File: src/rtl/transmitting.sv
// Serial transmitter: start bit, DATA_BITS data bits LSB first, even parity, stop bit.
// A one-entry holding register lets the next character launch with no idle gap.
module transmitting #(
    parameter int unsigned CLKS_PER_BIT = 16,
    parameter int unsigned DATA_BITS    = 7
) (
    input  logic                 clk,
    input  logic                 reset,
    input  logic [DATA_BITS-1:0] data_in,
    input  logic                 load,
    output logic                 ready,
    output logic                 busy,
    output logic                 data_out,
    output logic                 charSent
);

    localparam int unsigned FRAME_W = DATA_BITS + 3;
    localparam int unsigned SHIFT_W = FRAME_W - 1;
    localparam int unsigned CNT_W   = (CLKS_PER_BIT > 1) ? $clog2(CLKS_PER_BIT) : 1;
    localparam int unsigned BIT_W   = $clog2(DATA_BITS + 1);

    localparam logic [CNT_W-1:0] CNT_LAST = CNT_W'(CLKS_PER_BIT - 1);
    localparam logic [BIT_W-1:0] BIT_LAST = BIT_W'(DATA_BITS - 1);

    localparam logic [2:0] ST_IDLE   = 3'd0;
    localparam logic [2:0] ST_START  = 3'd1;
    localparam logic [2:0] ST_DATA   = 3'd2;
    localparam logic [2:0] ST_PARITY = 3'd3;
    localparam logic [2:0] ST_STOP   = 3'd4;

    logic [2:0]           state_q,    state_d;
    logic [CNT_W-1:0]     cnt_q,      cnt_d;
    logic [BIT_W-1:0]     bit_q,      bit_d;
    logic [SHIFT_W-1:0]   shift_q,    shift_d;
    logic [DATA_BITS-1:0] hold_q,     hold_d;
    logic                 hold_vld_q, hold_vld_d;
    logic                 ready_q,    ready_d;
    logic                 busy_q,     busy_d;
    logic                 data_out_q, data_out_d;
    logic                 charsent_q, charsent_d;

    logic                 accept_c;
    logic                 bit_end_c;
    logic [DATA_BITS-1:0] launch_data_c;
    logic [FRAME_W-1:0]   launch_frame_c;

    assign accept_c       = load && ready_q;
    assign bit_end_c      = (cnt_q == CNT_LAST);
    assign launch_data_c  = hold_vld_q ? hold_q : data_in;
    assign launch_frame_c = {1'b1, ^launch_data_c, launch_data_c, 1'b0};

    // State register; reset forces the line idle at once and drops any queued character.
    always_ff @(posedge clk or posedge reset) begin
        if (reset) begin
            state_q    <= ST_IDLE;
            cnt_q      <= '0;
            bit_q      <= '0;
            shift_q    <= '0;
            hold_q     <= '0;
            hold_vld_q <= 1'b0;
            ready_q    <= 1'b1;
            busy_q     <= 1'b0;
            data_out_q <= 1'b1;
            charsent_q <= 1'b0;
        end else begin
            state_q    <= state_d;
            cnt_q      <= cnt_d;
            bit_q      <= bit_d;
            shift_q    <= shift_d;
            hold_q     <= hold_d;
            hold_vld_q <= hold_vld_d;
            ready_q    <= ready_d;
            busy_q     <= busy_d;
            data_out_q <= data_out_d;
            charsent_q <= charsent_d;
        end
    end

    // Next-state and output logic; data_out_d always carries the bit for the coming period.
    always_comb begin
        state_d    = state_q;
        cnt_d      = cnt_q;
        bit_d      = bit_q;
        shift_d    = shift_q;
        hold_d     = hold_q;
        hold_vld_d = hold_vld_q;
        busy_d     = busy_q;
        data_out_d = data_out_q;
        charsent_d = 1'b0;

        if (state_q != ST_IDLE) begin
            cnt_d = bit_end_c ? '0 : cnt_q + CNT_W'(1);
        end

        case (state_q)
            ST_IDLE: begin
                data_out_d = 1'b1;
                busy_d     = 1'b0;
                cnt_d      = '0;
                bit_d      = '0;
                if (accept_c) begin
                    state_d    = ST_START;
                    shift_d    = launch_frame_c[FRAME_W-1:1];
                    data_out_d = launch_frame_c[0];
                    busy_d     = 1'b1;
                end
            end
            ST_START: begin
                if (bit_end_c) begin
                    state_d    = ST_DATA;
                    bit_d      = '0;
                    data_out_d = shift_q[0];
                    shift_d    = {1'b0, shift_q[SHIFT_W-1:1]};
                end
            end
            ST_DATA: begin
                if (bit_end_c) begin
                    data_out_d = shift_q[0];
                    shift_d    = {1'b0, shift_q[SHIFT_W-1:1]};
                    if (bit_q == BIT_LAST) begin
                        state_d = ST_PARITY;
                        bit_d   = '0;
                    end else begin
                        bit_d = bit_q + BIT_W'(1);
                    end
                end
            end
            ST_PARITY: begin
                if (bit_end_c) begin
                    state_d    = ST_STOP;
                    data_out_d = shift_q[0];
                    shift_d    = {1'b0, shift_q[SHIFT_W-1:1]};
                end
            end
            ST_STOP: begin
                if (bit_end_c) begin
                    charsent_d = 1'b1;
                    // Launch straight from holding (or a load landing right now) to avoid a gap.
                    if (hold_vld_q || accept_c) begin
                        state_d    = ST_START;
                        shift_d    = launch_frame_c[FRAME_W-1:1];
                        data_out_d = launch_frame_c[0];
                        hold_vld_d = 1'b0;
                    end else begin
                        state_d    = ST_IDLE;
                        data_out_d = 1'b1;
                        busy_d     = 1'b0;
                    end
                end
            end
            default: begin
                state_d    = ST_IDLE;
                data_out_d = 1'b1;
                busy_d     = 1'b0;
            end
        endcase

        if (accept_c && (state_q != ST_IDLE) && !((state_q == ST_STOP) && bit_end_c)) begin
            hold_d     = data_in;
            hold_vld_d = 1'b1;
        end

        ready_d = !hold_vld_d;
    end

    assign ready    = ready_q;
    assign busy     = busy_q;
    assign data_out = data_out_q;
    assign charSent = charsent_q;

endmodule

File: config.mk
export PLATFORM = asap7
export DESIGN_NAME = transmitting
export DESIGN_NICKNAME = d
export VERILOG_FILES = /design/src/rtl/transmitting.sv
export SDC_FILE = /design/constraint.sdc
export NUM_CORES = 1
export LEC_CHECK = 0
export BUFFER_PORTS_ARGS = -buffer_cell BUFx2_ASAP7_75t_R
export CAP_MARGIN = 10
export CORE_ASPECT_RATIO = 1.2
export CORE_MARGIN = 3
export CORE_UTILIZATION = 40
export CORNER = TC
export DETAILED_ROUTE_END_ITERATION = 6
export GPL_TIMING_DRIVEN = 0
export PLACE_DENSITY = 0.59
export SKIP_CTS_REPAIR_TIMING = 1
export SYNTH_ARGS = -nofsm -noshare
export SYNTH_HDL_FRONTEND = slang
export SYNTH_SLANG_ARGS = --single-unit
File: constraint.sdc
# times in ps, capacitances in fF
create_clock -name clk -period 460 [get_ports clk]
set_input_delay 69 -clock clk [delete_from_list [all_inputs] [get_ports clk]]
set_output_delay 69 -clock clk [all_outputs]
set_load 5 [all_outputs]
Yosys cells after proc, flatten, opt, wreduce, memory -nomap -nowiden

Cells that the tools add are included.

Add/subtract/negate cells: 2
Equality and inequality tests: 15
Muxes and demuxes: 36
Bitwise logic cells: 1
Reductions and logical operators: 19

Operator list:

| cell                  | number |
|---|---|
| $mux W9               | 4 |
| $mux W3               | 9 |
| $pmux W9 S3           | 1 |
| $ne A2 B2 Y1 const B  | 8 |
| $pmux W3 S5           | 1 |
| $mux W1               | 14 |
| $mux W4               | 3 |
| $pmux W3 S3           | 1 |
| $reduce_bool A3 Y1    | 3 |
| $mux W7               | 1 |
| $reduce_xor A7 Y1     | 1 |
| $eq A3 B2 Y1 const B  | 2 |
| $eq A3 B3 Y1 const B  | 2 |
| $pmux W1 S3           | 2 |
| $reduce_and A3 Y1     | 2 |
| $reduce_and A6 Y1     | 1 |
| $reduce_and A5 Y1     | 1 |
| $add A4 B1 Y4 const B | 1 |
| $eq A4 B4 Y1 const B  | 1 |
| $logic_and A1 B1 Y1   | 4 |
| $add A3 B1 Y3 const B | 1 |
| $eq A3 B1 Y1 const B  | 1 |
| $logic_not A3 Y1      | 1 |
| $reduce_or A3 Y1      | 1 |
| other kinds (6)       | 7 |

Bits in registers: 31
Input port bits: 10
Output and inout bits: 4
Word-level logic and storage cells: 83

Logic depth before layout (Yosys ltp)

Gate-level depths: netlist (run 1).

Depth in word-level cells: 7
Mapped depth: 9
Depth with buffers taken out: 7

Least setup slack after synthesis (run 1)

No wires, ideal clock.

Path kind: reg-to-reg
Start: register cnt_q[0]
End: register shift_q[7]
Setup time: 22.7 ps
Arrival: 258.6 ps
Required time: 437.3 ps
Path slack: 178.7 ps
Cell stages (with the launch flop): 7
Buffers on the path: 0
Clock period less this slack: 281.3 ps
Path through: DFFASRHQNx1 OR3x2 NOR2x2 AO32x1 NOR2x1 AO21x1 AOI21x1

Cells in the longest elaborated chain, start to end: 3
Elaborated cells on any way between the ends: 4
Classes of those cells: eq/ne: 3; reduce/logical: 1

RTL lines:

| element                                                              | RTL line | text |
|---|---|---|
| start, declared                                                      | 32       | `logic [CNT_W-1:0] cnt_q, cnt_d;` |
| start signal, assigned                                               | 67       | `cnt_q <= cnt_d;` |
| $eq A4 B4 Y1 (*)                                                     | 48       | `assign bit_end_c = (cnt_q == CNT_LAST);` |
| $ne A2 B1 Y1 (no source line) / $ne A2 B2 Y1 (equally long branches) | n/a      |  |
| $reduce_and A5 Y1 (no source line) (*)                               | n/a      |  |
| end signal, assigned                                                 | 69       | `shift_q <= shift_d;` |
| end, declared                                                        | 34       | `logic [SHIFT_W-1:0] shift_q, shift_d;` |

Mark *: on every way between the ends. The rest lies on a longest branch, timed or not.
A chain may end at the register's enable or synchronous reset.

Final worst setup path (run 1)

Same ends and word-level chain as after synthesis.

==> impl_metrics.ini, run 1 <==
[run_status]
outcome = complete, no violations

[placement]
place.gp.congestion = 0.562
hpwl_microns = 350
io_buffers = 13
dp.cells = 276

[cts]
cts_root_buf = BUFx2
clock_latency_ps = 51
cts_made_buffers = 5
clkSinkCount = 31
clk_pin_slew_worst_paths_ps = 33
htreeDepth = 2
clk_path_buf_depth = 2
cts_tree = built

[pwr]
cellPowerDensity_nw_per_um2 = 4530
power_uw = 140
ir_worst_vdd_mv = 1.14
p_leak_uw = 0.0266

[route]
drc = 0
wl_m4_microns = 31
wl_per_cell_microns = 1.62
wl_m3_microns = 236
routed.top_layer = M5
vias = 1645
first_pass_iters = 4
ant_nets = 0
wl_m2_microns = 174
wirelength_microns = 459
viasPerCell = 5.79
drt-initial-drc-count = 43

[logic_synthesis]
yosys.area.top_type_share_pct = 45.4
synthTopCellsByArea = DFFASRHQNx1 (45%), NAND2x1 (6.4%), AOI21x1 (5.0%), OA21x2 (4.7%), OA211x2 (4.5%)
synth_cells = 171
synth.yosys.seq_area_share_pct = 45.4
synth_top_area_cell = DFFASRHQNx1
synth_area_per_cell_sq_um = 0.151
ys_ff_latch = 31
synth_ff_type = DFFASRHQNx1
yosysUniqueCellTypes = 31
netlist_area_sq_um = 25.9
ys_async_sr_fraction_pct = 100
yosysWarnings = 1

[grt]
grt_first_pass_wirelength_microns = 754
grt_max_degree = 32
grt_use_total_pct = 2.91
grt_pass1_vias = 1620
grt-ovfl-total = 0

[sta]
rsz0062_at_grt = false
report.final.slew_viol_count = 0
relSlewSlack_pct = 14.4
setup_viol = 0
tns_ps = 0
tightest_slew_ps = 274
period_share_pct = 66.7
finalWorstPathRequiredPeriod_ps = 307
hold_violations = 0
max_freq_mhz = 3260
finClkSkew_ps = 5.28

[worst_setup_path]
crit_required_ps = 493
arrival_ps = 340
end_kind = register
cp-start-kind = register
critPathKind = register to register
crit_path_max_fanout = 10

[floorplanning]
die_w_microns = 13.3
core_sq_um = 61.0
row_count = 31
io_pins = 14
fp.dieH_microns = 14.8
die_area_sq_um = 198
start_util_pct = 42.4

[layout]
layout-drive-gt1-share_pct = 34.7
fillCellCount = 335
fin_util_pct = 50.7
seq_area_sq_um = 11.8
syn_to_final_growth_pct = 19.5
multi_input_area_sq_um = 12.2
fin_cells = 284
n_antenna_cell = 0
nets = 231

[job]
maxCapViolCount = 0

[min_path]
hp-class = primary input to register
cell usage in the layout (no fill, tap or decap), types with 5 or more instances in the layout:
cell type and instances:
AOI21x1 11, DFFASRHQNx1 31, BUFx2 19, AND3x1 6
OA21x2 12, OR2x2 10, TIEHIx1 31, XNOR2x2 5
NAND2x1 19, INVx1 16, AO21x1 6, OAI21x1 9
NOR2x1 5, BUFx6f 7, OA211x2 10
final timing paths:
path / startpoint / endpoint / slack (ps) / depth (start not counted)
max: cnt_q[0] / shift_q[7] / 153 / 6
min: data_in[6] / hold_q[6] / 36 / 2
max reg2reg: cnt_q[0] / shift_q[7] / 153 / 6
min reg2reg: shift_q[3] / shift_q[3] / 55 / 1
max in group asynchronous: reset / data_out / 271 / 2
min in group asynchronous: reset / cnt_q[1] / 81 / 2
per-layer routing:
layer,vias up,global-route usage [%]
M1,641,-
M3,49,5.91
M5,0,0.931
M2,944,5.82
M4,11,1.45
M6,0,0
M7,-,0
critical path, stage by stage (launching register included):
cell         delay (ps)
DFFASRHQNx1          79
OR3x2                52
NOR2x2               23
AO32x1               37
NOR2x1               45
AO21x1               38
AOI21x1              13
metrics by stage:
stage                     hold WS, ps  cell area (sq um)  setup slack, ps
after floorplan                  55.1               27.2              179
after global placement           56.2               29.9              161
after detailed placement         57.0               29.9              158
after CTS                        35.5               30.9              152
after global routing             32.4               30.9              142
final                            36.4               30.9              153
synth_stat cells (all sizes together) (6+ instances only):
library cell	number
XNOR2	6
BUF	8
OAI21	9
NOR2	7
NAND2	20
AO21	6
DFFASRHQN	31
AOI21	11
OA211	10
AND3	7
OR2	11
INV	17
OA21	12
cell families after synthesis:
| group | Yosys count | synth area share (%) |
|---|---|---|
| flip-flops | 31 | 45.4 |
| XOR/XNOR | 7 | 4.39 |
| AO/OA/AOI/OAI | 55 | 23.9 |
| buffers and inverters | 25 | 7.15 |
| AND/OR/NAND/NOR | 52 | 19.0 |
| other | 1 | 0.169 |
power breakdown:
| group | switching (uW) | total (uW) | internal, uW |
|---|---|---|---|
| clock | 28.3 | 66.5 | 38.2 |
| combinational | 7.32 | 13.5 | 6.13 |
| sequential | 0.852 | 60.0 | 59.2 |
flip-flops by register name, indices dropped and copies added, names as in the netlist:
register,count
shift_q,9
hold_q,7
cnt_q,4
bit_q,3
state_q,3
busy,1
charSent,1
data_out,1
hold_vld_q,1
ready,1
area by class of cell:
| type | instances | share of cell area, % |
|---|---|---|
| Inverter | 17 | 2.45 |
| Tap cell | 62 | 5.85 |
| Tie cell | 31 | 4.38 |
| Timing Repair Buffer | 13 | 3.06 |
| Sequential cell | 31 | 38.0 |
| Multi-Input combinational cell | 114 | 39.6 |
| Buffer | 8 | 3.54 |
| Clock buffer | 8 | 3.16 |
Power figures use the tool's default switching activity.
==> run 2: changes to the inputs <==
--- a/config.mk
+++ b/config.mk
@@ -13,7 +13,7 @@
 export CORNER = TC
 export DETAILED_ROUTE_END_ITERATION = 6
 export GPL_TIMING_DRIVEN = 0
-export PLACE_DENSITY = 0.59
+export PLACE_DENSITY = 0.61
 export SKIP_CTS_REPAIR_TIMING = 1
 export SYNTH_ARGS = -nofsm -noshare
 export SYNTH_HDL_FRONTEND = slang
==> constraint.sdc (replaced) <==
# times in ps, capacitances in fF
create_clock -name clk -period 270 [get_ports clk]
set_input_delay 40.5 -clock clk [delete_from_list [all_inputs] [get_ports clk]]
set_output_delay 40.5 -clock clk [all_outputs]
set_load 5 [all_outputs]
==> impl_metrics.ini, run 2 (same netlist as run 1, synthesis figures left out) <==
[run_status]
outcome = finished with violations
failed_checks = negative setup slack

[sta]
fin_ws_ps = -7.42
finClkSkew_ps = 5.30
tns_ps = -10.0
rsz0062_at_grt = true
tightest_slew_ps = 264
period_share_pct = 103
setup_viol = 2
max_freq_mhz = 3600
hold_violations = 0
relSlewSlack_pct = 17.6
finalWorstPathRequiredPeriod_ps = 277
report.final.slew_viol_count = 0

[placement]
dp.cells = 276
place.gp.congestion = 0.537
hpwl_microns = 330
pre_cts_slack_ps = -31.5
io_buffers = 13

[worst_setup_path]
arrival_ps = 312
crit_required_ps = 305
crit_path_max_fanout = 4
worstPathCellList = OR3x2 > NOR2x2 > BUFx6f > AOI21x1 > AO221x1 > INVx1 > OA211x2 > AO21x1
cp-start-kind = register
slowest_stage = DFFASRHQNx1
critPathKind = register to register
end_kind = register
cpPeakStageDelay_ps = 72

[layout]
layout-drive-gt1-share_pct = 41.3
n_antenna_cell = 0
nets = 253
fin_util_pct = 53.8
fin_cells = 304
syn_to_final_growth_pct = 26.8
fillCellCount = 347
reg_top3 = shift_q x9, hold_q x7, cnt_q x4
top_register = shift_q
final_cell_mix = DFFASRHQNx1 (31), TIEHIx1 (31), BUFx2 (20), BUFx3 (20), NAND2x1 (18)
largest_reg_flops = 9

[cts]
cts_made_buffers = 5
clkSinkCount = 31
cts_root_buf = BUFx2
clock_latency_ps = 50
clk_path_buf_depth = 2
cts_tree = built
htreeDepth = 2
clk_pin_slew_worst_paths_ps = 27

[route]
first_pass_iters = 2
drt-initial-drc-count = 33
wl_m4_microns = 35
wirelength_microns = 468
ant_nets = 0
wl_per_cell_microns = 1.54
wl_m2_microns = 177
viasPerCell = 5.56
vias = 1689
wl_m3_microns = 233
drc = 0

[min_path]
hp-class = primary input to register

[pwr]
p_leak_uw = 0.0314
power_uw = 190
cellPowerDensity_nw_per_um2 = 5780
ir_worst_vdd_mv = 1.68

[grt]
grt-ovfl-total = 0
grt_first_pass_wirelength_microns = 717
grt_use_total_pct = 2.83
grt_pass1_vias = 1546
grt_max_degree = 32

[floorplanning]
die_area_sq_um = 198
row_count = 31
core_sq_um = 61.0
die_w_microns = 13.3
fp.dieH_microns = 14.8
io_pins = 14
start_util_pct = 42.4

[job]
maxCapViolCount = 0
-- run 2: cell types whose count changed in the layout (fill, tap and decap cells not counted) --
cell and delta:
BUFx4f +1, OR2x2 -2, NOR2x2 +1, OR2x6 +2, AND3x4 +1, NAND2x2 +1, BUFx6f +1, NAND2x1 -1
BUFx10 -3, AND3x1 -1, NOR2x1 -1, BUFx2 +1, BUFx3 +20
-- run 2: path summary, 6_finish.rpt --
check                      slack (ps)        from  cells after the start          to
max                                -7    cnt_q[0]                      8  state_q[1]
min                                13  data_in[0]                      2   hold_q[0]
max reg2reg                        -7    cnt_q[0]                      8  state_q[1]
min reg2reg                        55  shift_q[5]                      1  shift_q[5]
max in group asynchronous         113       reset                      2    data_out
min in group asynchronous          55       reset                      2  state_q[1]
-- run 2: metrics by stage --
stage / area, sq um / hold slack, ps
floorplan: 27.2 / 50.8
global placement: 29.9 / 56.4
detailed placement: 29.9 / 57.0
CTS: 30.4 / 9.98
global route: 32.8 / 6.63
finish: 32.8 / 12.6
-- run 2: metal layers --
layer	global-route usage [%]	up-vias	share of wire, %
M5	1.10	0	4.5
M2	5.54	928	38
M6	0	0	0
M3	5.62	61	50
M7	0	-	0
M4	1.53	16	7.5
M1	-	684	-
-- run 2: power by group --
| group | switching [uW] | internal [uW] | total, uW |
|---|---|---|---|
| sequential | 1.48 | 101 | 102 |
| clock | 41.9 | 22.6 | 64.5 |
| combinational | 12.1 | 10.5 | 22.6 |
-- run 2: area by class of cell --
type,instances,area [sq um],area share [%]
multi-input combinational,114,12.6,38.5
tap,62,1.81,5.51
tie,31,1.36,4.13
inverter,17,0.758,2.31
timing repair buffer,37,3.25,9.91
sequential,31,11.8,35.8
buffer,6,0.802,2.44
clock buffer,6,0.437,1.33
-- run 2: worst max-delay path: cells and delay by family (launching register included) --
| family | cells | cell delay (ps) |
|---|---|---|
| buffers and inverters | 2 | 35 |
| DFF | 1 | 72 |
| and+or+nand+nor | 2 | 67 |
| AOI/OAI and AO/OA | 4 | 88 |
==> run 3: changes to the inputs <==
--- a/config.mk
+++ b/config.mk
@@ -5,7 +5,7 @@
 export SDC_FILE = /design/constraint.sdc
 export NUM_CORES = 1
 export LEC_CHECK = 0
-export BUFFER_PORTS_ARGS = -buffer_cell BUFx2_ASAP7_75t_R
+export BUFFER_PORTS_ARGS = -buffer_cell BUFx4_ASAP7_75t_R
 export CAP_MARGIN = 10
 export CORE_ASPECT_RATIO = 1.2
 export CORE_MARGIN = 3
==> impl_metrics.ini, run 3 (same netlist as run 1, synthesis figures left out) <==
[grt]
grt_pass1_vias = 1635
grt-ovfl-total = 0
grt_max_degree = 32
grt_first_pass_wirelength_microns = 771
grt_use_total_pct = 2.96

[worst_setup_path]
cp-start-kind = register
reg2reg_depth = 8
crit_top_cell = XNOR2x2
crit_path_max_fanout = 7
crit_buf_inv = 2
worstPathCellList = INVx2 > BUFx3 > NAND2x1 > OAI21x1 > XNOR2x2 > XNOR2x2 > XNOR2x2 > AOI21x1
slowest_stage = DFFASRHQNx1
end_kind = register
arrival_ps = 322
cp_num_cells = 8
critPathTopFamily = XOR/XNOR gates
critPathKind = register to register
cpPeakStageDelay_ps = 79
crit_required_ps = 304

[sta]
whs_ps = 14.9
relSlewSlack_pct = 11.0
finalWorstPathRequiredPeriod_ps = 288
max_freq_mhz = 3470
fin_ws_ps = -18.1
finClkSkew_ps = 5.10
tightest_slew_ps = 285
setup_viol = 17
period_share_pct = 107
report.final.slew_viol_count = 0
rsz0062_at_grt = true
hold_violations = 0

[floorplanning]
row_count = 31
die_w_microns = 13.3
core_sq_um = 61.0
fp.dieH_microns = 14.8
io_pins = 14
die_area_sq_um = 198
start_util_pct = 42.4

[cts]
clk_pin_slew_worst_paths_ps = 32
htreeDepth = 2
cts_root_buf = BUFx2
cts_made_buffers = 5
clock_latency_ps = 52
clkSinkCount = 31
clk_path_buf_depth = 2
cts_tree = built

[layout]
n_antenna_cell = 0
reg_top3 = shift_q x9, hold_q x7, cnt_q x4
largest_reg_flops = 9
fillCellCount = 341
final_cell_mix = DFFASRHQNx1 (31), TIEHIx1 (31), BUFx3 (27), NAND2x1 (18), INVx1 (15)
layout-drive-gt1-share_pct = 43.6
nets = 259
top_register = shift_q
fin_util_pct = 56.3
syn_to_final_growth_pct = 32.7

[run_status]
failed_checks = negative setup slack
outcome = finished with violations

[route]
first_pass_iters = 2
wirelength_microns = 492
vias = 1775
wl_per_cell_microns = 1.58
drc = 0
drt-initial-drc-count = 46
viasPerCell = 5.69
ant_nets = 0

[job]
maxCapViolCount = 0

[min_path]
hold-path-cell-count = 2
hp-class = primary input to register

[pwr]
p_leak_uw = 0.0346
cellPowerDensity_nw_per_um2 = 6990
ir_worst_vdd_mv = 2.08

[placement]
pre_cts_slack_ps = -33.3
io_buffers = 13
hpwl_microns = 346
place.gp.congestion = 0.549
==> run 3: cell types whose count changed in the layout (fill, tap and decap cells not counted) <==
cell	previous run	this run
BUFx2	20	6
BUFx4	0	13
BUFx3	20	27
BUFx10	0	3
BUFx12f	0	1
BUFx4f	1	0
BUFx6f	8	7
INVx1	16	15
INVx2	1	2
==> run 3: cell type report <==
| type | instances | area (sq um) | area share, % |
|---|---|---|---|
| Multi-Input combinational cell | 114 | 12.6 | 36.8 |
| Sequential cell | 31 | 11.8 | 34.2 |
| Timing Repair Buffer | 42 | 3.98 | 11.6 |
| Tap cell | 62 | 1.81 | 5.26 |
| Tie cell | 31 | 1.36 | 3.95 |
| Buffer | 7 | 1.06 | 3.10 |
| Clock buffer | 8 | 0.977 | 2.84 |
| Inverter | 17 | 0.773 | 2.25 |
==> run 3: worst register-to-register path: cells and delay by family, from the launching register on <==
family                    cells  stage delay, ps
and+or+nand+nor               1              10
xor gates and xnor gates      3             102
buffers and inverters         2              57
DFF                           1              79
AOI/OAI and AO/OA             2              23
==> run 3: path summary, 6_finish.rpt <==
path,startpoint,to,slack (ps)
hold / removal,data_in[6],hold_q[6],15
setup / recovery,hold_vld_q,shift_q[7],-18
min in group asynchronous,reset,cnt_q[1],59
max in group asynchronous,reset,data_out,97
hold reg to reg,shift_q[4],shift_q[4],55
setup reg to reg,hold_vld_q,shift_q[7],-18
==> run 3: power breakdown <==
| group | switching [uW] | internal [uW] | total [uW] |
|---|---|---|---|
| Clock | 48.2 | 65.1 | 113 |
| Combinational | 12.5 | 12.0 | 24.6 |
| Sequential | 1.53 | 101 | 102 |
==> run 3: metal layers <==
metal	wire length, microns	GRT usage (%)	vias up
M1	-	-	697
M2	175	5.79	1004
M3	259	6.03	63
M4	38	1.45	11
M5	19	1.12	0
M6	0	0	0
M7	0	0	-
==> run 3: stage by stage <==
stage | setup TNS [ps] | cells | power [uW] | cell area [sq um]
CTS | -353 | 284 | 242 | 31.3
floorplan | -60.8 | 201 | 124 | 27.2
finish | -143 | 312 | 240 | 34.4
detailed placement | -257 | 276 | 130 | 30.3
global route | -265 | 312 | 247 | 34.4
global placement | -215 | 276 | 130 | 30.3
